`src/rtl/vga_timing_pkg.sv`:
```
// Shared 1024x768@60 timing constants, counter width and lock-FSM state type
// used by the VGA sync generator and the receive-side sync detector.
package vga_timing_pkg;

    localparam int              CNT_W   = 11;
    localparam logic [CNT_W-1:0] CNT_MAX = '1;

    localparam int H_PIXELS    = 1344;
    localparam int H_PULSE     = 136;
    localparam int V_LINES     = 806;
    localparam int V_PULSE     = 6;
    localparam int H_TOL_DEF   = 2;
    localparam int LOCK_FRAMES_DEF = 2;

    typedef enum logic [1:0] {
        IDLE,
        CHECK,
        LOCKED
    } det_state_e;

    function automatic int abs_diff(input int a, input int b);
        return (a > b) ? (a - b) : (b - a);
    endfunction

endpackage

```
`src/rtl/vga_pulse_meas.sv`:
```
// Edge detect plus period and low-width measurement of one active-low sync.
// Counters advance only on tick_i (every clock for hsync, every hfall for vsync).
module vga_pulse_meas
    import vga_timing_pkg::*;
(
    input  logic             clk_i,
    input  logic             rst_ni,
    input  logic             tick_i,
    input  logic             sync_i,
    output logic [CNT_W-1:0] cnt_o,
    output logic [CNT_W-1:0] period_o,
    output logic [CNT_W-1:0] pulse_o,
    output logic             fall_o
);

    logic             sync_q;
    logic             rise;
    logic [CNT_W-1:0] cnt_q, cnt_d;
    logic [CNT_W-1:0] period_q, period_d;
    logic [CNT_W-1:0] width_q, width_d;
    logic [CNT_W-1:0] pulse_q, pulse_d;

    always_comb begin
        fall_o   = sync_q & ~sync_i;
        rise     = ~sync_q & sync_i;
        cnt_d    = cnt_q;
        period_d = period_q;
        width_d  = width_q;
        pulse_d  = pulse_q;

        // A tick coinciding with the falling edge belongs to the period just ending
        if (fall_o) begin
            period_d = (cnt_q == CNT_MAX) ? CNT_MAX : cnt_q + CNT_W'(tick_i);
            cnt_d    = '0;
            width_d  = CNT_W'(tick_i);
        end else if (tick_i && cnt_q != CNT_MAX) begin
            cnt_d = cnt_q + CNT_W'(1);
        end

        if (!sync_i && !fall_o && tick_i && width_q != CNT_MAX) begin
            width_d = width_q + CNT_W'(1);
        end

        if (rise) begin
            pulse_d = width_q;
        end
    end

    always_ff @(posedge clk_i or negedge rst_ni) begin
        if (!rst_ni) begin
            sync_q   <= 1'b1;
            cnt_q    <= '0;
            period_q <= '0;
            width_q  <= '0;
            pulse_q  <= '0;
        end else begin
            sync_q   <= sync_i;
            cnt_q    <= cnt_d;
            period_q <= period_d;
            width_q  <= width_d;
            pulse_q  <= pulse_d;
        end
    end

    assign cnt_o    = cnt_q;
    assign period_o = period_q;
    assign pulse_o  = pulse_q;

endmodule

```
`src/rtl/vga_sync_detector.sv`:
```
// Receive-side VGA sync detector: rebuilds h/v counters, measures sync timing and
// locks once consecutive frames match. VGA_SYNC_DET_ERRCNT_EN adds err_cnt_o.
module vga_sync_detector
    import vga_timing_pkg::*;
#(
    parameter int EXP_H_PIXELS = H_PIXELS,
    parameter int EXP_H_PULSE  = H_PULSE,
    parameter int EXP_V_LINES  = V_LINES,
    parameter int EXP_V_PULSE  = V_PULSE,
    parameter int H_TOL        = H_TOL_DEF,
    parameter int LOCK_FRAMES  = LOCK_FRAMES_DEF
) (
    input  logic             clk_i,
    input  logic             rst_ni,
    input  logic             hsync_i,
    input  logic             vsync_i,
    output logic [CNT_W-1:0] hc_o,
    output logic [CNT_W-1:0] vc_o,
    output logic [CNT_W-1:0] h_period_o,
    output logic [CNT_W-1:0] h_pulse_o,
    output logic [CNT_W-1:0] v_period_o,
    output logic [CNT_W-1:0] v_pulse_o,
    output logic             frame_o,
    output logic             locked_o,
`ifdef VGA_SYNC_DET_ERRCNT_EN
    output logic [7:0]       err_cnt_o,
`endif
    output logic             lost_o
);

    logic             hfall, vfall;
    logic             wdog, match, eval;
    logic [CNT_W-1:0] v_period_new;
    det_state_e       state_q, state_d;
    logic [7:0]       cnt_q, cnt_d;
    logic             frame_q, frame_d;
    logic             locked_q, locked_d;
    logic             lost_q, lost_d;

    vga_pulse_meas u_h_meas (
        .clk_i    (clk_i),
        .rst_ni   (rst_ni),
        .tick_i   (1'b1),
        .sync_i   (hsync_i),
        .cnt_o    (hc_o),
        .period_o (h_period_o),
        .pulse_o  (h_pulse_o),
        .fall_o   (hfall)
    );

    vga_pulse_meas u_v_meas (
        .clk_i    (clk_i),
        .rst_ni   (rst_ni),
        .tick_i   (hfall),
        .sync_i   (vsync_i),
        .cnt_o    (vc_o),
        .period_o (v_period_o),
        .pulse_o  (v_pulse_o),
        .fall_o   (vfall)
    );

    // Frame height as it is being latched this cycle, not the stale register
    assign v_period_new = (vc_o == CNT_MAX) ? CNT_MAX : vc_o + CNT_W'(hfall);

    always_comb begin
        wdog  = (hc_o == CNT_MAX) || (vc_o == CNT_MAX);
        match = (abs_diff(int'(h_period_o), EXP_H_PIXELS) <= H_TOL) &&
                (abs_diff(int'(h_pulse_o), EXP_H_PULSE) <= H_TOL) &&
                (int'(v_period_new) == EXP_V_LINES) &&
                (int'(v_pulse_o) == EXP_V_PULSE);
        eval  = vfall && !wdog && (state_q != IDLE);

        state_d = state_q;
        cnt_d   = cnt_q;

        if (wdog) begin
            state_d = IDLE;
            cnt_d   = '0;
        end else if (vfall) begin
            unique case (state_q)
                IDLE: begin
                    state_d = CHECK;
                    cnt_d   = '0;
                end
                CHECK: begin
                    if (!match) begin
                        cnt_d = '0;
                    end else if (int'(cnt_q) + 1 == LOCK_FRAMES) begin
                        state_d = LOCKED;
                        cnt_d   = '0;
                    end else begin
                        cnt_d = cnt_q + 8'd1;
                    end
                end
                LOCKED: begin
                    if (!match) begin
                        state_d = CHECK;
                        cnt_d   = '0;
                    end
                end
                default: begin
                    state_d = IDLE;
                    cnt_d   = '0;
                end
            endcase
        end

        frame_d  = vfall;
        locked_d = (state_d == LOCKED);
        lost_d   = (state_q == LOCKED) && (state_d != LOCKED);
    end

    always_ff @(posedge clk_i or negedge rst_ni) begin
        if (!rst_ni) begin
            state_q  <= IDLE;
            cnt_q    <= '0;
            frame_q  <= 1'b0;
            locked_q <= 1'b0;
            lost_q   <= 1'b0;
        end else begin
            state_q  <= state_d;
            cnt_q    <= cnt_d;
            frame_q  <= frame_d;
            locked_q <= locked_d;
            lost_q   <= lost_d;
        end
    end

    assign frame_o  = frame_q;
    assign locked_o = locked_q;
    assign lost_o   = lost_q;

`ifdef VGA_SYNC_DET_ERRCNT_EN
    logic [7:0] err_q, err_d;

    always_comb begin
        err_d = err_q;
        if (eval && !match && err_q != 8'hFF) begin
            err_d = err_q + 8'd1;
        end
    end

    always_ff @(posedge clk_i or negedge rst_ni) begin
        if (!rst_ni) begin
            err_q <= '0;
        end else begin
            err_q <= err_d;
        end
    end

    assign err_cnt_o = err_q;
`endif

endmodule

```
`config.mk`:
```
export PLATFORM = asap7
export DESIGN_NAME = vga_sync_detector
export DESIGN_NICKNAME = d
export VERILOG_FILES = /design/src/rtl/vga_timing_pkg.sv /design/src/rtl/vga_pulse_meas.sv /design/src/rtl/vga_sync_detector.sv
export SDC_FILE = /design/constraint.sdc
export NUM_CORES = 1
export LEC_CHECK = 0
export ABC_AREA = 1
export BUFFER_PORTS_ARGS = -buffer_cell BUFx4_ASAP7_75t_R
export CAP_MARGIN = 25
export CORE_MARGIN = 0.5
export CORE_UTILIZATION = 25
export CORNER = WC
export DETAILED_ROUTE_END_ITERATION = 7
export PLACE_DENSITY = 0.51
export SLEW_MARGIN = 20
export SYNTH_ARGS = -nofsm -noshare
export SYNTH_HDL_FRONTEND = slang
export SYNTH_SLANG_ARGS = --single-unit
```
`constraint.sdc`:
```
# times in ps, capacitances in fF
create_clock -name clk_i -period 1820 [get_ports clk_i]
set_input_delay 91 -clock clk_i [delete_from_list [all_inputs] [get_ports clk_i]]
set_output_delay 91 -clock clk_i [all_outputs]
set_load 2 [all_outputs]
```
### After elaboration in Yosys (flattened, before gate mapping)

Cells that the tools add are included.

* logic and storage cells: 98
* flip-flop bits (word level): 103
* bits of input ports: 4
* output and inout port bits: 69

* muxes and demuxes: 24
* reduce and logical (&&, ||, !) cells: 22
* magnitude comparators: 4
* bitwise operators: 8
* $add $sub $neg: 11
* equal/unequal tests: 14

Operators with widths (number)
* 11-bit two-way mux: 10
* 32-bit by 3-bit less-or-equal comparator with 1-bit output, second input constant: 2
* 32-bit two-way mux: 2
* 11-bit by 1-bit adder with 11-bit output, second input constant: 4
* 11-bit != test, second input constant: 4
* 8-bit two-way mux: 5
* 11-bit == test, second input constant: 3
* 8-bit one-hot mux with 2 select lines: 1
* 11-bit by 11-bit subtractor with 12-bit output, first input constant: 1
* 11-bit by 11-bit subtractor with 12-bit output, second input constant: 1
* 11-bit by 8-bit subtractor with 12-bit output, second input constant: 1
* 8-bit by 11-bit subtractor with 12-bit output, first input constant: 1
* 11-bit by 1-bit adder with 11-bit output: 1
* 11-bit by 4-bit == test with 1-bit output, second input constant: 1
* 11-bit greater-than comparator, second input constant: 1
* 11-bit by 8-bit greater-than comparator with 1-bit output, second input constant: 1
* 1-bit logical AND: 10
* 2-bit two-way mux: 5
* 2-bit nonzero test: 5
* 8-bit by 1-bit adder with 9-bit output, second input constant: 1
* 9-bit by 2-bit == test with 1-bit output, second input constant: 1
* 8-bit by 1-bit adder with 8-bit output, second input constant: 1
* 2-bit one-hot mux with 3 select lines: 1
* 1-bit AND: 4
* 9 further kinds: 16

### Depth between registers and ports, before layout

Gate-level depths: netlist of run 1.

* word-level depth: 13
* mapped depth: 15
* mapped depth without buffers: 14

### Hierarchy

A second synthesis of run 1 with hierarchy kept.

* cell total of the unflattened synthesis: 840
* area total of the unflattened synthesis: 108.883 um2

By module, submodules not included
* vga_pulse_meas: seq. area each 17.059 um2, instances 2, area an instance 38.520 um2, cells each 274
* vga_sync_detector: seq. area each 4.928 um2, instances 1, area an instance 31.843 um2, cells each 292

### Least setup slack after synthesis of run 1

Ideal clock, no wire load.

* path kind: reg-to-reg
* start point: register u_h_meas.cnt_q[0] (netlist: u_h_meas.cnt_o[0])
* end point: register cnt_q[2]
* cell stages (with the launch flop): 13
* period minus slack after synthesis: 613.3 ps
* required time: 1782.3 ps
* slack: 1206.7 ps
* setup time: 37.7 ps
* arrival: 575.6 ps
* buffers on the path: 1
* path through: DFFASRHQNx1 NOR2x2 NAND2x2 OR3x1 OR3x1 NOR2x2 AND3x4 AO21x2 BUFx12f NOR2x2 AOI21x1 INVx3 OAI21x1

* longest elaborated chain between the ends: 4
* elaborated cells on any way between the ends: 6
* those cells by class: eq/ne (2); mux (1); reduce/logical (3)

Ends and longest elaborated chain
* start: declaration: RTL line vga_pulse_meas.sv:18 `logic [CNT_W-1:0] cnt_q, cnt_d;`
* start signal: assignment: RTL line vga_pulse_meas.sv:58 `cnt_q <= cnt_d;`
* 11-bit == test (*): RTL line vga_sync_detector.sv:66 `wdog = (hc_o == CNT_MAX) || (vc_o == CNT_MAX);`
* 1-bit logical OR (*): RTL line vga_sync_detector.sv:66
* 3-bit != test (no line) / 2-bit nonzero test (equally long branches)
* 2-bit AND reduction (no line)
* end signal: assignment: RTL line vga_sync_detector.sv:122 `cnt_q <= cnt_d;`
* end: declaration: RTL line vga_sync_detector.sv:35 `logic [7:0] cnt_q, cnt_d;`

Mark *: on every way between the ends. The rest lies on a longest branch, timed or not.
A chain may end at the register's enable or synchronous reset.

### Worst setup path after layout of run 1

* start point: register u_h_meas.sync_q
* end point: register cnt_q[7]

* longest elaborated chain between the ends: 10
* elaborated cells on any way between the ends: 12
* those cells by class: add/sub (1); eq/ne (2); mux (5); bitwise (1); reduce/logical (3)

Ends and longest elaborated chain
* start: declaration: RTL line vga_pulse_meas.sv:16 `logic sync_q;`
* start signal: assignment: RTL line vga_pulse_meas.sv:57 `sync_q <= sync_i;`
* 1-bit AND (*): RTL line vga_pulse_meas.sv:24 `fall_o = sync_q & ~sync_i;`
* 11-bit by 1-bit adder with 11-bit output (*): RTL line vga_sync_detector.sv:63 `assign v_period_new = (vc_o == CNT_MAX) ? CNT_MAX : vc_o + CNT_W'(hfall);`
* 11-bit two-way mux (*): RTL line vga_sync_detector.sv:63
* 11-bit == test (*): RTL line vga_sync_detector.sv:69 `(int'(v_period_new) == EXP_V_LINES) &&`
* 1-bit logical AND (*): RTL line vga_sync_detector.sv:68 `(abs_diff(int'(h_pulse_o), EXP_H_PULSE) <= H_TOL) &&`
* 1-bit logical AND (*): RTL line vga_sync_detector.sv:69
* 8-bit two-way mux: RTL line vga_sync_detector.sv:86 `if (!match) begin`
* 8-bit one-hot mux with 2 select lines: RTL line vga_sync_detector.sv:80 `unique case (state_q)`
* 8-bit two-way mux: RTL line vga_sync_detector.sv:79 `end else if (vfall) begin`
* 8-bit two-way mux: RTL line vga_sync_detector.sv:76 `if (wdog) begin`

Mark *: on every way between the ends. The rest lies on a longest branch, timed or not. The select of a mux whose other input is x is not followed.

==> results of run 1 <==
==> per-layer routing <==
layer	vias to the layer above	GRT usage (%)	part of all wire [%]
M7	-	0	0
M5	0	1.30	2.4
M4	58	1.80	6.0
M2	3649	13.4	42
M3	250	11.3	49
M1	2532	-	-
M6	0	0	0
==> what timing repair did <==
| item | in CTS | in global routing |
|---|---|---|
| endpoints found under the hold margin | 28 | 0 |
| hold buffers | 3 | 0 |
| setup endpoints to repair | 0 | 0 |
==> layout make-up <==
| type | instances | area share, % |
|---|---|---|
| timing repair buffer | 79 | 7.22 |
| sequential | 103 | 34.4 |
| clock inverter | 7 | 0.862 |
| tap | 144 | 3.70 |
| multi-input combinational | 461 | 43.6 |
| inverter | 138 | 5.41 |
| clock buffer | 9 | 0.810 |
| tie | 103 | 3.97 |
==> cells in the final DEF, fill, tap and decap left out, types with 3 or more instances in the layout <==
cell	Yosys	layout
AO21x1	52	52
TIEHIx1	1	103
INVx2	2	3
AND2x2	25	25
XOR2x2	27	27
NOR2x2	4	4
AO22x1	8	8
INVx3	2	3
BUFx4	0	81
OA21x2	22	22
AND3x1	14	14
NAND3x1	25	25
OAI21x1	25	25
DFFASRHQNx1	103	103
INVx1	134	133
NAND2x1	82	82
OA211x2	3	3
OR3x1	7	7
NOR3x1	15	15
AOI211x1	5	5
BUFx2	23	5
AOI21x1	27	27
AOI22x1	8	8
AO32x1	8	8
NOR2x1	92	92
==> metrics by stage <==
step,worst slack (ps),utilization [%],hold WS [ps]
final,1008,29.7,18.1
after global routing,955,29.7,9.59
after CTS,999,29.7,15.9
after detailed placement,1009,29.1,84.6
after global placement,1017,29.1,84.2
after floorplan,1207,-,48.2
==> registers in the layout, indices dropped and copies added (netlist names), 2 cells and up <==
signal	count
cnt_q	8
state_q	2
u_h_meas.cnt_o	11
u_h_meas.period_o	11
u_h_meas.pulse_o	11
u_h_meas.width_q	11
u_v_meas.cnt_o	11
u_v_meas.period_o	11
u_v_meas.pulse_o	11
u_v_meas.width_q	11
==> logic make-up (layout without fill, tap and decap cells) <==
kind of cell,after synthesis,in the layout,share of synthesized area [%]
compound gates,160,160,18.1
xor+xnor,27,27,4.48
buf+inv,164,233,8.52
flops,103,103,40.4
other cells,1,103,0.0452
simple gates,274,274,28.5
==> worst max-delay path: cells and delay by family, from the launching register on <==
| family | cells | cell delay (ps) |
|---|---|---|
| AOI/OAI and AO/OA | 2 | 87 |
| and+or+nand+nor | 7 | 330 |
| DFF | 1 | 129 |
| xor gates and xnor gates | 1 | 60 |
| buffers and inverters | 2 | 162 |
==> power by group <==
group,total (uW),switching (uW),internal [uW]
sequential,40.1,3.04,36.9
combinational,27.7,15.8,10.9
clock,29.4,20.1,9.27
total,97.3,39.0,57.0
==> how the worst min path moves through the flow <==
stage,depth (start not counted),endpoint
after floorplan,0,u_h_meas.sync_q
after global placement,1,u_v_meas.period_o[1]
after detailed placement,1,u_v_meas.period_o[2]
after CTS,2,u_v_meas.sync_q
after global routing,2,u_v_meas.sync_q
final,2,u_v_meas.period_o[4]
==> impl_metrics.py, run 1 <==
metrics = {
    "logic_synthesis": {
        "synth_top_area_share_pct": 40.4,
        "synth_warnings": 1,
        "yosys_register_bits": 103,
        "synth.most_common_cell": "INVx1",
        "ys_types": 34,
        "yosys-top-cells-area": "DFFASRHQNx1 (40%), NOR2x1 (8.3%), NAND2x1 (7.4%)",
        "synth_top_area_cell": "DFFASRHQNx1",
        "synth-seq-area-share_pct": 40.4,
        "netlist_instances": 729,
        "synthFlopType": "DFFASRHQNx1",
        "synth_common_cells": "INVx1 (134), DFFASRHQNx1 (103), NOR2x1 (92)",
        "synthArstFlopShare_pct": 100,
        "synthesis.area_um2": 96.7,
        "syn_area_per_cell_um2": 0.133,
    },
    "clocking": {
        "cts_tree": "built",
        "ctsResizeCount": 0,
        "cts_root_buf": "BUFx4",
        "htreeDepth": 3,
        "cts_sinks": 103,
        "cts_max_path_buffers": 2,
        "cts_setup_buffers": 0,
        "clkTransAtPathRegs_ps": 49,
        "clock_latency_ps": 106,
        "cts_buffers": 9,
    },
    "drt": {
        "drt-m2-wl_um": 823,
        "ant_nets": 0,
        "wl_m4_um": 117,
        "drt_iter0_drc": 93,
        "routed_wl_mm": 1.96,
        "m3_length_um": 967,
        "routedWlPerCell_um": 1.87,
        "first_pass_iters": 4,
        "viasPerCell": 6.22,
        "drc": 0,
        "vias": 6489,
    },
    "worst_setup_path": {
        "critPathLaunchType": "flip-flop",
        "cp-endpoint": "cnt_q[7]",
        "r2r_cells": 12,
        "startpoint": "u_h_meas.sync_q",
        "crit_path_end_kind": "flip-flop",
        "crit_top_cell": "NOR2x1",
        "r2r_slack_ps": 1008,
        "critical_path_class": "reg -> reg",
        "r2r-end": "cnt_q[7]",
        "worstPathCellList": "NOR2x2, INVx2, NOR2x1, NAND2x1, XOR2x2, NAND3x1, NOR2x1, NAND3x1, NOR2x1, AOI21x1, INVx3, OAI21x1",
        "crit_path_top_delay_cell": "DFFASRHQNx1",
        "path_max_fanout": 29,
        "worstPathArrival_ps": 885,
        "crit_path_max_incr_delay_ps": 129,
        "reg2reg_from": "u_h_meas.sync_q",
        "critPathRequiredTime_ps": 1894,
    },
    "global_routing": {
        "grt_usage_pct": 5.69,
        "grt_pass1_wl_mm": 3.10,
        "grt_overflow": 0,
        "grt_max_degree": 78,
        "grt_pass1_vias": 5890,
    },
    "timing": {
        "rsz0062_at_grt": "false",
        "max-slew-margin-rel_pct": 36.2,
        "finClkSkew_ps": 10.9,
        "timing.final.crit_share_pct": 44.6,
        "fmax_ghz": 1.23,
        "worstMarginPinSlew_ps": 204,
        "finalCriticalPeriod_ps": 812,
        "maxSlewViolCount": 0,
        "finalHoldViolCount": 0,
        "tns_ps": 0,
        "setup-violations-final": 0,
    },
    "placed_design": {
        "hpwl_mm": 1.52,
        "place_area_um2": 111,
        "globalplace.congestion": 0.533,
        "io_buffers": 72,
        "post-place-cells": 1024,
    },
    "cells_and_area": {
        "stdcell_count": 1044,
        "drive_gt1_share_pct": 20.7,
        "fillers": 1843,
        "register_area_um2": 39.0,
        "multi_input_area_um2": 49.4,
        "synthToLayoutAreaGrowth_pct": 17.2,
        "num-nets-final": 899,
        "diodes": 0,
        "stdcell_area_um2": 113,
    },
    "floorplanning": {
        "start_util_pct": 25.4,
        "ios": 73,
        "rows": 72,
        "dieArea_um2": 427,
        "die_y_um": 20.7,
        "core_area_um2": 381,
        "fp.dieW_um": 20.7,
    },
    "pwr": {
        "powerDensity_nw_per_um2": 858,
        "power.total_uw": 97.3,
        "irDropWorstVdd_v": 0.000278,
        "power_leakage_uw": 1.24,
    },
    "min_path": {
        "holdCritPathClass": "in -> async",
    },
    "run_status": {
        "status": "complete, no violations",
    },
    "job": {
        "maxCapViolCount": 0,
    },
}
No activity file was read; power rests on OpenSTA's default activity.
==> inputs of run 2 (changes only) <==
- PLACE_DENSITY: 0.51 -> 0.53
- clock period: 1820 -> 680 ps (I/O delays scaled with it)
==> run 2 against run 1 <==
Maximum frequency up 25%. Core utilization up 0.44 points. Sequential power rose to 2.7 times the previous value. Power rose to 2.7 times the previous value. Largest cell class unchanged. Largest power group unchanged. Register-to-register slack worse by 980 ps. Non-clock buffer count up 22. Critical path type unchanged. Clock skew up 1.3 ps. Highest routed layer unchanged.
==> impl_metrics.py, run 2 (synthesis results as in run 1) <==
metrics = {
    "timing": {
        "setup-violations-final": 0,
        "finalHoldViolCount": 0,
        "maxSlewViolCount": 0,
        "fmax_ghz": 1.54,
        "timing.final.crit_share_pct": 95.4,
        "fin_ws_ps": 31.4,
        "max-slew-margin-rel_pct": 37.0,
        "worstMarginPinSlew_ps": 202,
        "rsz0062_at_grt": "false",
        "finClkSkew_ps": 12.2,
        "tns_ps": 0,
        "finalCriticalPeriod_ps": 649,
    },
    "drt": {
        "first_pass_iters": 2,
        "viasPerCell": 6.20,
        "drt_iter0_drc": 100,
        "drc": 0,
        "routed_wl_mm": 2.00,
        "ant_nets": 0,
        "vias": 6610,
        "routedWlPerCell_um": 1.87,
    },
    "floorplanning": {
        "fp.dieW_um": 20.7,
        "ios": 73,
        "start_util_pct": 25.4,
        "rows": 72,
        "core_area_um2": 381,
        "dieArea_um2": 427,
        "die_y_um": 20.7,
    },
    "placed_design": {
        "globalplace.congestion": 0.542,
        "place_area_um2": 112,
        "place_ws_ps": 33.9,
        "io_buffers": 72,
        "hpwl_mm": 1.55,
    },
    "worst_setup_path": {
        "crit_path_end_kind": "flip-flop",
        "cp-endpoint": "cnt_q[3]",
        "r2r_cells": 14,
        "r2r-end": "cnt_q[3]",
        "worstPathCellList": "NAND2x1, INVx1, AOI21x1, OAI21x1, BUFx2, NAND2x1, AOI21x1, NOR2x1, NOR2x1, NAND3x1, NOR2x1, AOI21x1, INVx3, OAI21x1",
        "critical_path_class": "reg -> reg",
        "critPathRequiredTime_ps": 752,
        "reg2reg_from": "u_h_meas.period_o[5]",
        "worstPathArrival_ps": 720,
        "cp_num_cells": 14,
        "r2r_slack_ps": 31,
        "startpoint": "u_h_meas.period_o[5]",
        "cp_top_family": "simple AND/OR/NAND/NOR gates",
        "critPathBufInv": 3,
        "path_max_fanout": 9,
        "crit_path_top_delay_cell": "DFFASRHQNx1",
        "crit_path_max_incr_delay_ps": 119,
        "critPathLaunchType": "flip-flop",
    },
    "clocking": {
        "cts_buffers": 9,
        "cts_sinks": 103,
        "cts_max_path_buffers": 2,
        "htreeDepth": 3,
        "clock_latency_ps": 106,
        "clkTransAtPathRegs_ps": 57,
        "cts_tree": "built",
        "cts_root_buf": "BUFx4",
    },
    "global_routing": {
        "grt_pass1_wl_mm": 3.15,
        "grt_usage_pct": 5.75,
        "grt_pass1_vias": 6056,
        "grt_max_degree": 46,
        "grt_overflow": 0,
    },
    "job": {
        "maxCapViolCount": 0,
    },
    "cells_and_area": {
        "final_cell_mix": "INVx1 (133), DFFASRHQNx1 (103), TIEHIx1 (103)",
        "drive_gt1_share_pct": 22.8,
        "stdcell_area_um2": 115,
        "diodes": 0,
        "fin_util_pct": 30.2,
        "synthToLayoutAreaGrowth_pct": 18.9,
        "num-nets-final": 921,
        "layout_commonest_cell": "INVx1",
        "fillers": 1848,
    },
    "run_status": {
        "status": "complete, no violations",
    },
    "pwr": {
        "power_leakage_uw": 1.27,
        "powerDensity_nw_per_um2": 2320,
        "irDropWorstVdd_v": 0.000985,
    },
    "min_path": {
        "holdCritPathClass": "in -> async",
    },
}
==> run 2: how the worst min path moves through the flow <==
stage | startpoint | to | slack (ps)
after global routing | vsync_i | u_v_meas.sync_q | 10
after detailed placement | vsync_i | u_v_meas.sync_q | 60
after floorplan | rst_ni | u_h_meas.sync_q | -9
final | rst_ni | u_v_meas.sync_q | 15
after CTS | rst_ni | u_v_meas.sync_q | 14
after global placement | vsync_i | u_v_meas.sync_q | 60
==> run 2: final cells by class <==
class | instances | area, um2 | share of cell area [%]
clock buffers | 9 | 0.919 | 0.799
inverters | 138 | 6.14 | 5.34
multi-input cells | 461 | 49.5 | 43.0
well taps | 144 | 4.20 | 3.65
clock inverters | 7 | 1.14 | 0.989
tie cells | 103 | 4.51 | 3.92
flip-flops and latches | 103 | 39.0 | 33.9
repair buffers | 101 | 9.56 | 8.32
==> run 2: power by group <==
part | total, uW | leakage, uW | switching [uW] | internal (uW)
clock | 84.8 | 0.0332 | 57.9 | 26.9
combinational | 75.3 | 1.03 | 43.8 | 30.4
sequential | 107 | 0.204 | 7.87 | 98.7
total | 267 | 1.27 | 110 | 156
==> run 2: per-stage QoR <==
| step | cells | total power (uW) | hold WS (ps) |
|---|---|---|---|
| finish | 1066 | 267 | 14.6 |
| detailed placement | 1036 | 183 | 60.1 |
| floorplan | 831 | 161 | -8.84 |
| CTS | 1063 | 269 | 13.9 |
| global route | 1066 | 279 | 9.54 |
| global placement | 1036 | 183 | 60.0 |
==> run 2: worst min-delay path: cells and delay by family <==
family	cells	cell delay, ps
buffers and inverters	5	135
==> run 2: layer usage <==
metal | GRT usage, % | routed length (um) | vias up | share of wire [%]
M3 | 11.4 | 991 | 258 | 50
M4 | 1.03 | 104 | 62 | 5.2
M2 | 14.0 | 849 | 3714 | 43
M1 | - | - | 2576 | -
M7 | 0 | 0 | - | 0
M6 | 0 | 0 | 0 | 0
M5 | 1.59 | 50 | 0 | 2.5
==> run 2: repair_timing <==
action | 4_1_cts | 5_1_grt
hold buffers | 11 | 0
setup buffers | 0 | 3
endpoints found under the setup margin | 0 | 4
hold endpoints to repair | 50 | 0
==> inputs of run 3 (changes only) <==
--- a/config.mk
+++ b/config.mk
@@ -7,3 +7,3 @@
 export LEC_CHECK = 0
-export ABC_AREA = 1
+export ABC_CLOCK_PERIOD_IN_PS = 680
 export BUFFER_PORTS_ARGS = -buffer_cell BUFx4_ASAP7_75t_R
==> constraint.sdc (replaced) <==
# times in ps, capacitances in fF
create_clock -name clk_i -period 680 [get_ports clk_i]
set_input_delay 102 -clock clk_i [delete_from_list [all_inputs] [get_ports clk_i]]
set_output_delay 102 -clock clk_i [all_outputs]
set_load 2 [all_outputs]
==> run 3 against run 2 <==
Sequential share of layout area is 4.3 points higher. Combinational power is 31% higher. Largest power group unchanged. Critical endpoint is now cnt_q[6]. Clock power is 2% lower. Maximum frequency is 0.58% lower.
==> impl_metrics.py, run 3 <==
metrics = {
    "logic_synthesis": {
        "ys_types": 42,
        "synthArstFlopShare_pct": 100,
        "synth_top_area_cell": "DFFASRHQNx1",
        "synthesis.area_um2": 85.2,
        "synthFlopType": "DFFASRHQNx1",
        "synth.most_common_cell": "DFFASRHQNx1",
        "synth_warnings": 1,
        "yosys-top-cells-area": "DFFASRHQNx1 (46%), OA21x2 (5.3%), INVx1 (4.7%)",
        "synth-seq-area-share_pct": 45.8,
        "synth_common_cells": "DFFASRHQNx1 (103), INVx1 (92), OA21x2 (44)",
        "netlist_instances": 605,
        "synth_top_area_share_pct": 45.8,
        "yosys_register_bits": 103,
        "syn_area_per_cell_um2": 0.141,
    },
    "min_path": {
        "holdCritPathClass": "in -> reg",
    },
    "floorplanning": {
        "ios": 73,
        "fp.dieW_um": 19.5,
        "die_y_um": 19.5,
        "rows": 68,
        "start_util_pct": 25.2,
        "dieArea_um2": 379,
        "core_area_um2": 338,
    },
    "worst_setup_path": {
        "critical_path_class": "reg -> reg",
        "worstPathArrival_ps": 727,
        "crit_top_cell": "AND5x2",
        "crit_path_end_kind": "flip-flop",
        "path_max_fanout": 13,
        "critPathLaunchType": "flip-flop",
        "crit_path_top_delay_cell": "DFFASRHQNx1",
        "crit_path_max_incr_delay_ps": 116,
        "worstPathCellList": "OR4x1, NOR3x1, OA222x2, AND5x2, AND5x2, AND4x2, AND4x1, AO21x2",
        "critPathRequiredTime_ps": 755,
    },
    "clocking": {
        "clkTransAtPathRegs_ps": 53,
        "clock_latency_ps": 103,
        "cts_setup_buffers": 0,
        "htreeDepth": 3,
        "ctsResizeCount": 0,
        "cts_hold_buf": 0,
        "cts_tree": "built",
        "cts_root_buf": "BUFx4",
        "cts_buffers": 9,
        "cts_sinks": 103,
        "cts_max_path_buffers": 2,
    },
    "pwr": {
        "p_switching_uw": 118,
        "comb_power_share_pct": 31.0,
        "power_leakage_uw": 1.04,
        "power_frac_clock_pct": 26.2,
        "irDropWorstVdd_v": 0.000753,
        "power_frac_seq_pct": 42.8,
        "p_int_uw": 199,
        "powerDensity_nw_per_um2": 3120,
        "swShare_pct": 37.1,
    },
    "global_routing": {
        "grt_pass1_vias": 5508,
        "grt_pass1_wl_mm": 2.87,
        "grt_usage_pct": 5.93,
        "grt_overflow": 0,
        "grt_max_degree": 59,
    },
    "cells_and_area": {
        "synthToLayoutAreaGrowth_pct": 19.8,
        "num-nets-final": 784,
        "fin_util_pct": 30.2,
        "final_cell_mix": "DFFASRHQNx1 (103), TIEHIx1 (103), INVx1 (92)",
        "drive_gt1_share_pct": 28.9,
        "diodes": 0,
    },
    "drt": {
        "ant_nets": 0,
        "first_pass_iters": 3,
        "routed_wl_mm": 1.81,
        "routedWlPerCell_um": 1.96,
        "drc": 0,
        "viasPerCell": 6.55,
        "drt_iter0_drc": 133,
        "vias": 6030,
        "m3_length_um": 897,
        "drt-m2-wl_um": 760,
        "wl_m4_um": 97,
    },
    "timing": {
        "maxSlewViolCount": 0,
        "worstMarginPinSlew_ps": 234,
        "setup-violations-final": 0,
        "finalCriticalPeriod_ps": 652,
        "timing.final.crit_share_pct": 95.9,
        "timing.hold.ws_ps": 21.2,
        "tns_ps": 0,
        "finalHoldViolCount": 0,
        "finClkSkew_ps": 10.8,
        "fmax_ghz": 1.53,
        "max-slew-margin-rel_pct": 26.8,
        "rsz0062_at_grt": "false",
        "fin_ws_ps": 27.6,
    },
    "run_status": {
        "status": "complete, no violations",
    },
    "placed_design": {
        "io_buffers": 72,
        "globalplace.congestion": 0.542,
        "hpwl_mm": 1.35,
        "place_ws_ps": 34.2,
    },
    "job": {
        "maxCapViolCount": 0,
    },
}
## run 3: path summary, 6_finish.rpt
path                                         to  cells past startpoint           startpoint  slack (ps)
max                                    cnt_q[6]                      8    u_v_meas.cnt_o[0]          28
min                             u_v_meas.sync_q                      1              vsync_i          21
max reg2reg                            cnt_q[6]                      8    u_v_meas.cnt_o[0]          28
min reg2reg                 u_v_meas.pulse_o[2]                      1  u_v_meas.pulse_o[2]          83
max in group asynchronous     u_h_meas.cnt_o[9]                      2               rst_ni         482
min in group asynchronous  u_v_meas.period_o[4]                      1               rst_ni          34
## run 3: routing by layer
metal  track usage [%]  share of wire, %  up-vias
M1                   -                 -     2283
M2                14.0                42     3462
M3                11.9                50      226
M4                1.26               5.4       59
M5                1.83               2.8        0
M6                   0                 0        0
M7                   0                 0        -
## run 3: through the flow
stage / instance area (um2) / total power, uW / std cells
floorplan: 89.7 / 203 / 707
global placement: 99.8 / 239 / 905
detailed placement: 99.8 / 240 / 905
CTS: 102 / 322 / 921
global route: 102 / 333 / 921
finish: 102 / 319 / 921
## run 3: power by group through the flow
stage	Sequential [uW]	Clock, uW	Combinational, uW
after floorplan	138	0	65.1
after global placement	140	0	99.2
after detailed placement	140	0	99.5
after CTS	137	85.9	99.8
after global routing	138	90.0	105
final	136	83.4	98.8
## run 3: cell type report
type / count / area [um2]
Timing Repair Buffer: 98 / 9.32
Tap cell: 136 / 3.97
Clock inverter: 6 / 1.28
Tie cell: 103 / 4.51
Sequential cell: 103 / 39.0
Fill cell: 1619 / 236
Inverter: 94 / 4.14
Clock buffer: 10 / 1.12
Multi-Input combinational cell: 371 / 38.8
## run 3: cells by family after synthesis
logic type / Yosys count / share of synthesized area [%]
xor+xnor: 12 / 2.27
buf+inv: 130 / 8.65
other cells: 1 / 0.0513
flops: 103 / 45.8
simple gates: 200 / 22.5
compound gates: 159 / 20.7
## run 3: worst max-delay path, delay by kind of cell (launching register included)
| kind | cells | cell delay (ps) |
|---|---|---|
| AO/OA/AOI/OAI | 2 | 90 |
| flip-flops | 1 | 116 |
| AND/OR/NAND/NOR | 6 | 417 |
